$ cat src/rtl/inst_fetch_pkg.sv
// Shared instruction types and constants for the fetch stage and its consumers.
package inst_fetch_pkg;

    typedef logic [31:0] instr_t;

    // addi x0, x0, 0
    localparam instr_t NOP = 32'h0000_0013;

    // Wide enough to count up to the largest legal DEPTH (4).
    localparam int unsigned CNT_W = 3;

    typedef struct packed {
        instr_t      inst;
        logic [31:0] pc;
    } fetch_entry_t;

    function automatic logic [31:0] word_align(input logic [31:0] addr);
        return {addr[31:2], 2'b00};
    endfunction

endpackage

$ cat src/rtl/inst_fetch_fifo.sv
// Small synchronous FIFO holding fetched {instruction, pc} pairs; flush wins over push/pop.
module inst_fetch_fifo
    import inst_fetch_pkg::*;
#(
    parameter int unsigned DEPTH = 2
) (
    input  logic             clk,
    input  logic             rst_n,
    input  logic             flush,
    input  logic             push,
    input  fetch_entry_t     wdata,
    input  logic             pop,
    output fetch_entry_t     rdata,
    output logic [CNT_W-1:0] count,
    output logic             empty
);

    localparam int unsigned      PTR_W    = $clog2(DEPTH);
    localparam logic [PTR_W-1:0] LAST_PTR = PTR_W'(DEPTH - 1);
    localparam logic [CNT_W-1:0] FULL_CNT = CNT_W'(DEPTH);

    fetch_entry_t     mem_q [DEPTH];
    fetch_entry_t     mem_d [DEPTH];
    logic [PTR_W-1:0] wr_ptr_q, wr_ptr_d;
    logic [PTR_W-1:0] rd_ptr_q, rd_ptr_d;
    logic [CNT_W-1:0] count_q, count_d;
    logic             do_push;
    logic             do_pop;

    // Pointers wrap at DEPTH, which need not be a power of two.
    function automatic logic [PTR_W-1:0] ptr_inc(input logic [PTR_W-1:0] p);
        return (p == LAST_PTR) ? '0 : p + PTR_W'(1);
    endfunction

    // Next-state: a pop frees the slot, so push is accepted when full if a pop coincides.
    always_comb begin
        do_pop   = pop && (count_q != '0);
        do_push  = push && ((count_q != FULL_CNT) || do_pop);
        mem_d    = mem_q;
        wr_ptr_d = wr_ptr_q;
        rd_ptr_d = rd_ptr_q;
        count_d  = count_q;
        if (flush) begin
            wr_ptr_d = '0;
            rd_ptr_d = '0;
            count_d  = '0;
        end else begin
            if (do_push) begin
                mem_d[wr_ptr_q] = wdata;
                wr_ptr_d        = ptr_inc(wr_ptr_q);
            end
            if (do_pop) begin
                rd_ptr_d = ptr_inc(rd_ptr_q);
            end
            count_d = count_q + CNT_W'(do_push) - CNT_W'(do_pop);
        end
    end

    // State registers.
    always_ff @(posedge clk or negedge rst_n) begin
        if (!rst_n) begin
            mem_q    <= '{default: '0};
            wr_ptr_q <= '0;
            rd_ptr_q <= '0;
            count_q  <= '0;
        end else begin
            mem_q    <= mem_d;
            wr_ptr_q <= wr_ptr_d;
            rd_ptr_q <= rd_ptr_d;
            count_q  <= count_d;
        end
    end

    assign rdata = mem_q[rd_ptr_q];
    assign count = count_q;
    assign empty = (count_q == '0);

endmodule

$ cat src/rtl/inst_fetch.sv
// Instruction fetch: issues word requests, tracks in-flight responses, drops responses
// orphaned by a redirect and buffers the rest for the decoder.
module inst_fetch
    import inst_fetch_pkg::*;
#(
    parameter logic [31:0] RESET_VECTOR = 32'h0000_0000,
    parameter int unsigned DEPTH        = 2
) (
    input  logic        clk,
    input  logic        rst_n,
    output logic        imem_req,
    output logic [31:0] imem_addr,
    input  logic        imem_gnt,
    input  logic        imem_rvalid,
    input  logic [31:0] imem_rdata,
    input  logic        redirect_en,
    input  logic [31:0] redirect_pc,
    output logic        out_valid,
    input  logic        out_ready,
    output instr_t      out_inst,
    output logic [31:0] out_pc
);

    localparam logic [CNT_W-1:0] DEPTH_C = CNT_W'(DEPTH);

    logic [31:0]      fetch_pc_q, fetch_pc_d;
    logic [31:0]      resp_pc_q, resp_pc_d;
    logic [CNT_W-1:0] outst_q, outst_d;
    logic [CNT_W-1:0] discard_q, discard_d;

    logic             grant;
    logic             rvalid_ok;
    logic             dropping;
    logic             push;
    logic             pop;
    logic [CNT_W-1:0] in_flight;
    logic [CNT_W-1:0] fifo_count;
    logic             fifo_empty;
    fetch_entry_t     fifo_head;
    fetch_entry_t     push_entry;

    // Request/response bookkeeping; a redirect suppresses request, push and pop.
    always_comb begin
        in_flight  = outst_q + fifo_count;
        // Gating with rst_n keeps the request low while reset is held.
        imem_req   = rst_n && !redirect_en && (in_flight < DEPTH_C);
        grant      = imem_req && imem_gnt;
        // Responses with nothing outstanding are stray and ignored entirely.
        rvalid_ok  = imem_rvalid && (outst_q != '0);
        dropping   = rvalid_ok && (discard_q != '0);
        push       = rvalid_ok && !dropping && !redirect_en;
        pop        = out_valid && out_ready && !redirect_en;
        push_entry = '{inst: imem_rdata, pc: resp_pc_q};

        outst_d    = outst_q + CNT_W'(grant) - CNT_W'(rvalid_ok);

        discard_d  = discard_q;
        fetch_pc_d = fetch_pc_q;
        resp_pc_d  = resp_pc_q;
        if (redirect_en) begin
            // Everything still outstanding after this cycle belongs to the old path.
            discard_d  = outst_q - CNT_W'(rvalid_ok);
            fetch_pc_d = word_align(redirect_pc);
            resp_pc_d  = word_align(redirect_pc);
        end else begin
            if (dropping) begin
                discard_d = discard_q - CNT_W'(1);
            end
            if (grant) begin
                fetch_pc_d = fetch_pc_q + 32'd4;
            end
            if (push) begin
                resp_pc_d = resp_pc_q + 32'd4;
            end
        end
    end

    // State registers.
    always_ff @(posedge clk or negedge rst_n) begin
        if (!rst_n) begin
            fetch_pc_q <= RESET_VECTOR;
            resp_pc_q  <= RESET_VECTOR;
            outst_q    <= '0;
            discard_q  <= '0;
        end else begin
            fetch_pc_q <= fetch_pc_d;
            resp_pc_q  <= resp_pc_d;
            outst_q    <= outst_d;
            discard_q  <= discard_d;
        end
    end

    inst_fetch_fifo #(
        .DEPTH (DEPTH)
    ) u_fifo (
        .clk   (clk),
        .rst_n (rst_n),
        .flush (redirect_en),
        .push  (push),
        .wdata (push_entry),
        .pop   (pop),
        .rdata (fifo_head),
        .count (fifo_count),
        .empty (fifo_empty)
    );

    // Output payload; idle value is a NOP at pc 0.
    always_comb begin
        imem_addr = fetch_pc_q;
        out_valid = !fifo_empty;
        out_inst  = out_valid ? fifo_head.inst : NOP;
        out_pc    = out_valid ? fifo_head.pc : 32'h0;
    end

endmodule

$ cat config.mk
export PLATFORM = asap7
export DESIGN_NAME = inst_fetch
export DESIGN_NICKNAME = d
export VERILOG_FILES = /design/src/rtl/inst_fetch_pkg.sv /design/src/rtl/inst_fetch_fifo.sv /design/src/rtl/inst_fetch.sv
export SDC_FILE = /design/constraint.sdc
export NUM_CORES = 1
export LEC_CHECK = 0
export BUFFER_PORTS_ARGS = -buffer_cell BUFx4_ASAP7_75t_R
export CAP_MARGIN = 40
export CORE_ASPECT_RATIO = 1.75
export CORE_MARGIN = 1
export CORE_UTILIZATION = 48
export CORNER = BC
export CTS_CLUSTER_SIZE = 16
export DETAILED_ROUTE_END_ITERATION = 16
export PLACE_DENSITY = 0.79
export SLEW_MARGIN = 20
export SYNTH_ARGS = -nofsm -noshare
export SYNTH_HDL_FRONTEND = slang
export SYNTH_SLANG_ARGS = --single-unit
export TNS_END_PERCENT = 20
$ cat constraint.sdc
# times in ps, capacitances in fF
create_clock -name clk -period 330 [get_ports clk]
set_input_delay 33 -clock clk [delete_from_list [all_inputs] [get_ports clk]]
set_output_delay 33 -clock clk [all_outputs]
set_load 5 [all_outputs]
==> qor.yml <==
cp-end-kind: "output pin"
yosysWarningCount: 1
portBuffers: 161
ys_seq_area_share_pct: 45.9
hold_path_class: "in2reg"
cp_max_fo: 65
yosys.area_share.adder_pct: 0.380
place_congestion: 0.553
ys_seq_elements: 195
crit-reg2reg-launch: "u_fifo.count[0]$_DFF_PN0_"
drt_pass1_iterations: 4
setup_viol_count_final: 0
synthXorXnorAreaFrac_pct: 2.70
vias_per_cell: 6.93
dp_cells: 1608
power_density_nw_per_um2: 21900
h-tree-depth: 4
cp_slowest_cell: "OA211x2"
cts_tree: "built"
area_growth_pct: 24.0
cts_resized: 0
synth_area_um2: 161
fin_crit_sh_pct: 93.4
die-width_um: 15.8
initial_core_util_pct: 48.7
utilization_pct: 60.3
grt_pass1_vias: 11218
path_delay_family: "buffers and inverters"
whs_ps: 0.765
max_cap_violations: 0
die_area_um2: 416
arrival_ps: 275
cpMostUsedCell: "BUFx3"
dpl_worst_slack_ps: 39.3
worst_slew_pin_slew_ps: 146
fmax_mhz: 3240
ioPinCount: 168
synth_compound_area_share_pct: 20.7
drive_above_1_share_pct: 36.7
drtAntennaViolNets: 0
startpoint: "u_fifo.count[1]$_DFF_PN0_"
synth_ff_type: "DFFASRHQNx1"
start_kind: "flop"
worstSetupPathType: "reg2out"
crit_buf_inv: 3
synthSimpleGateAreaFrac_pct: 22.9
die_h_um: 26.2
relSlewSlack_pct: 54.5
routedWlPerCell_um: 2.03
ir_worst_vdd_mv: 6.97
grt_max_degree: 109
wirelength_um: 3460
cts_buffer_depth: 2
period_needed_ps: 308
grt_pass1_wl_um: 5540
fin_ws_ps: 21.6
nets: 1583
finalNonFillerCells: 1701
drt-initial-drc-count: 256
place_hpwl_um: 2460
crit_chain: "BUFx3, NAND3x1, BUFx3, OA211x2, BUFx4"
cp_data_required_time_ps: 297
totalNegativeSetupSlack_ps: 0
skew_ps: 7.52
drc: 0
nFillCells: 1681
clk_pin_slew_worst_paths_ps: 13
drv_slew: 0
finalHoldViolCount: 0
holdCritStartpoint: "redirect_pc[5]"
cts_num_sinks: 195
power.leakage_nw: 109
grt_use_total_pct: 10.1
cts_root_buffer: "BUFx8"
synth_cell_type_count: 41
core_area_um2: 331
cts_buffers: 17
avgSynthCellArea_um2: 0.142
synth_comb_area_leader: "simple AND/OR/NAND/NOR gates"
rows: 89
max_stage_delay_ps: 51
async_flop_share_pct: 100
clk_latency_ps: 63
antenna_cells: 0
synth_area_leaders: "DFFASRHQNx1 46%, NAND2x1 7.8%, OA211x2 5.3%"
synth_area_leader_cell: "DFFASRHQNx1"
netlist_instances: 1131
rsz0062_at_grt: "no"
final_cell_mix: "195 x DFFASRHQNx1, 195 x TIEHIx1, 161 x BUFx4, 144 x NAND2x1, 114 x INVx1"
status: "finished clean"
grt_overflow: 0
yosysTopAreaCellShare_pct: 45.9
vias: 11782
[what timing repair did]
item	CTS	global route
setup buffers	0	0
hold buffers	53	7
hold endpoints to repair	67	26
[area by class of cell]
class	instances	area (um^2)	area share [%]
clock buffer	24	6.56	3.29
timing repair buffer	251	24.4	12.2
sequential	195	73.9	37.0
multi-input combinational	732	75.2	37.7
tie	199	8.70	4.36
inverter	114	4.99	2.50
tap	178	5.19	2.60
clock inverter	8	0.729	0.365
[per-layer routing]
| metal | share of wire, % | vias up | global-route usage [%] | wire (um) |
|---|---|---|---|---|
| M7 | 0 | - | 0 | 0 |
| M3 | 55 | 729 | 22.6 | 1910 |
| M6 | 0 | 0 | 0 | 0 |
| M5 | 2.1 | 0 | 2.25 | 73 |
| M1 | - | 4411 | - | - |
| M2 | 33 | 6562 | 21.6 | 1150 |
| M4 | 9.5 | 80 | 2.55 | 330 |
[flip-flops by register name, summed over array words and instances (netlist names)]
| name | flops |
|---|---|
| discard_q | 3 |
| imem_addr | 30 |
| outst_q | 3 |
| resp_pc_q | 30 |
| u_fifo.count | 3 |
| u_fifo.mem_q | 124 |
| u_fifo.rd_ptr_q | 1 |
| u_fifo.wr_ptr_q | 1 |
[logic make-up after synthesis]
| family | count (synthesis) |
|---|---|
| simple gates | 400 |
| compound gates | 302 |
| buf+inv | 202 |
| flops | 195 |
| xor+xnor | 27 |
| fa+ha+maj | 3 |
| other cells | 2 |
[cell usage after synthesis (2+ instances only)]
cell type	n
AND4x1	13
NOR3x1	3
AO21x1	78
OR5x1	6
XNOR2x2	14
AO211x2	2
AO221x1	7
OR3x1	34
AO22x1	4
OA211x2	73
NAND3x1	3
BUFx2	77
DFFASRHQNx1	195
XOR2x2	12
OAI21x1	10
NOR2x1	21
OA21x2	74
OR4x1	32
AND2x2	62
BUFx6f	4
OR2x2	12
AO31x2	5
AND3x1	49
OR4x2	8
AND5x1	3
NAND2x1	144
AO32x1	10
BUFx3	7
OR3x2	3
AOI21x1	33
FAx1	3
INVx1	114
OR3x4	6
AOI211x1	3
[stage by stage]
stage / instance area [um^2] / total power, mW
after floorplan: 170 / 2.87
after global placement: 187 / 3.40
after detailed placement: 188 / 3.42
after CTS: 199 / 4.39
after global routing: 200 / 4.51
final: 200 / 4.37
[path summary, 6_finish.rpt]
path                                                  to  slack, ps  cells after the start
min in group asynchronous      imem_addr[19]$_DFFE_PN0P_          8                      3
max reg2reg                         outst_q[2]$_DFF_PN0_         34                     10
max in group asynchronous  u_fifo.mem_q[122]$_DFFE_PN0P_        192                      6
min reg2reg                 u_fifo.mem_q[91]$_DFFE_PN0P_         40                      1
min                             resp_pc_q[5]$_DFFE_PN0P_        0.8                      3
max                                         out_inst[28]         22                      5
[report_power, final]
part           switching (mW)  total, mW  internal (mW)  leakage, nW
Sequential              0.234       1.37           1.13         22.2
Combinational            1.02       2.05           1.03         80.0
Clock                   0.370      0.950          0.580         7.08
Total                    1.62       4.37           2.75          109
[worst register-to-register path: cells and delay by family (launching register included)]
family	cells	stage delay, ps
simple gates	4	90
flops	1	42
xor+xnor	3	72
fa+ha+maj	2	56
buf+inv	1	20
(Power assumes the default switching activity.)
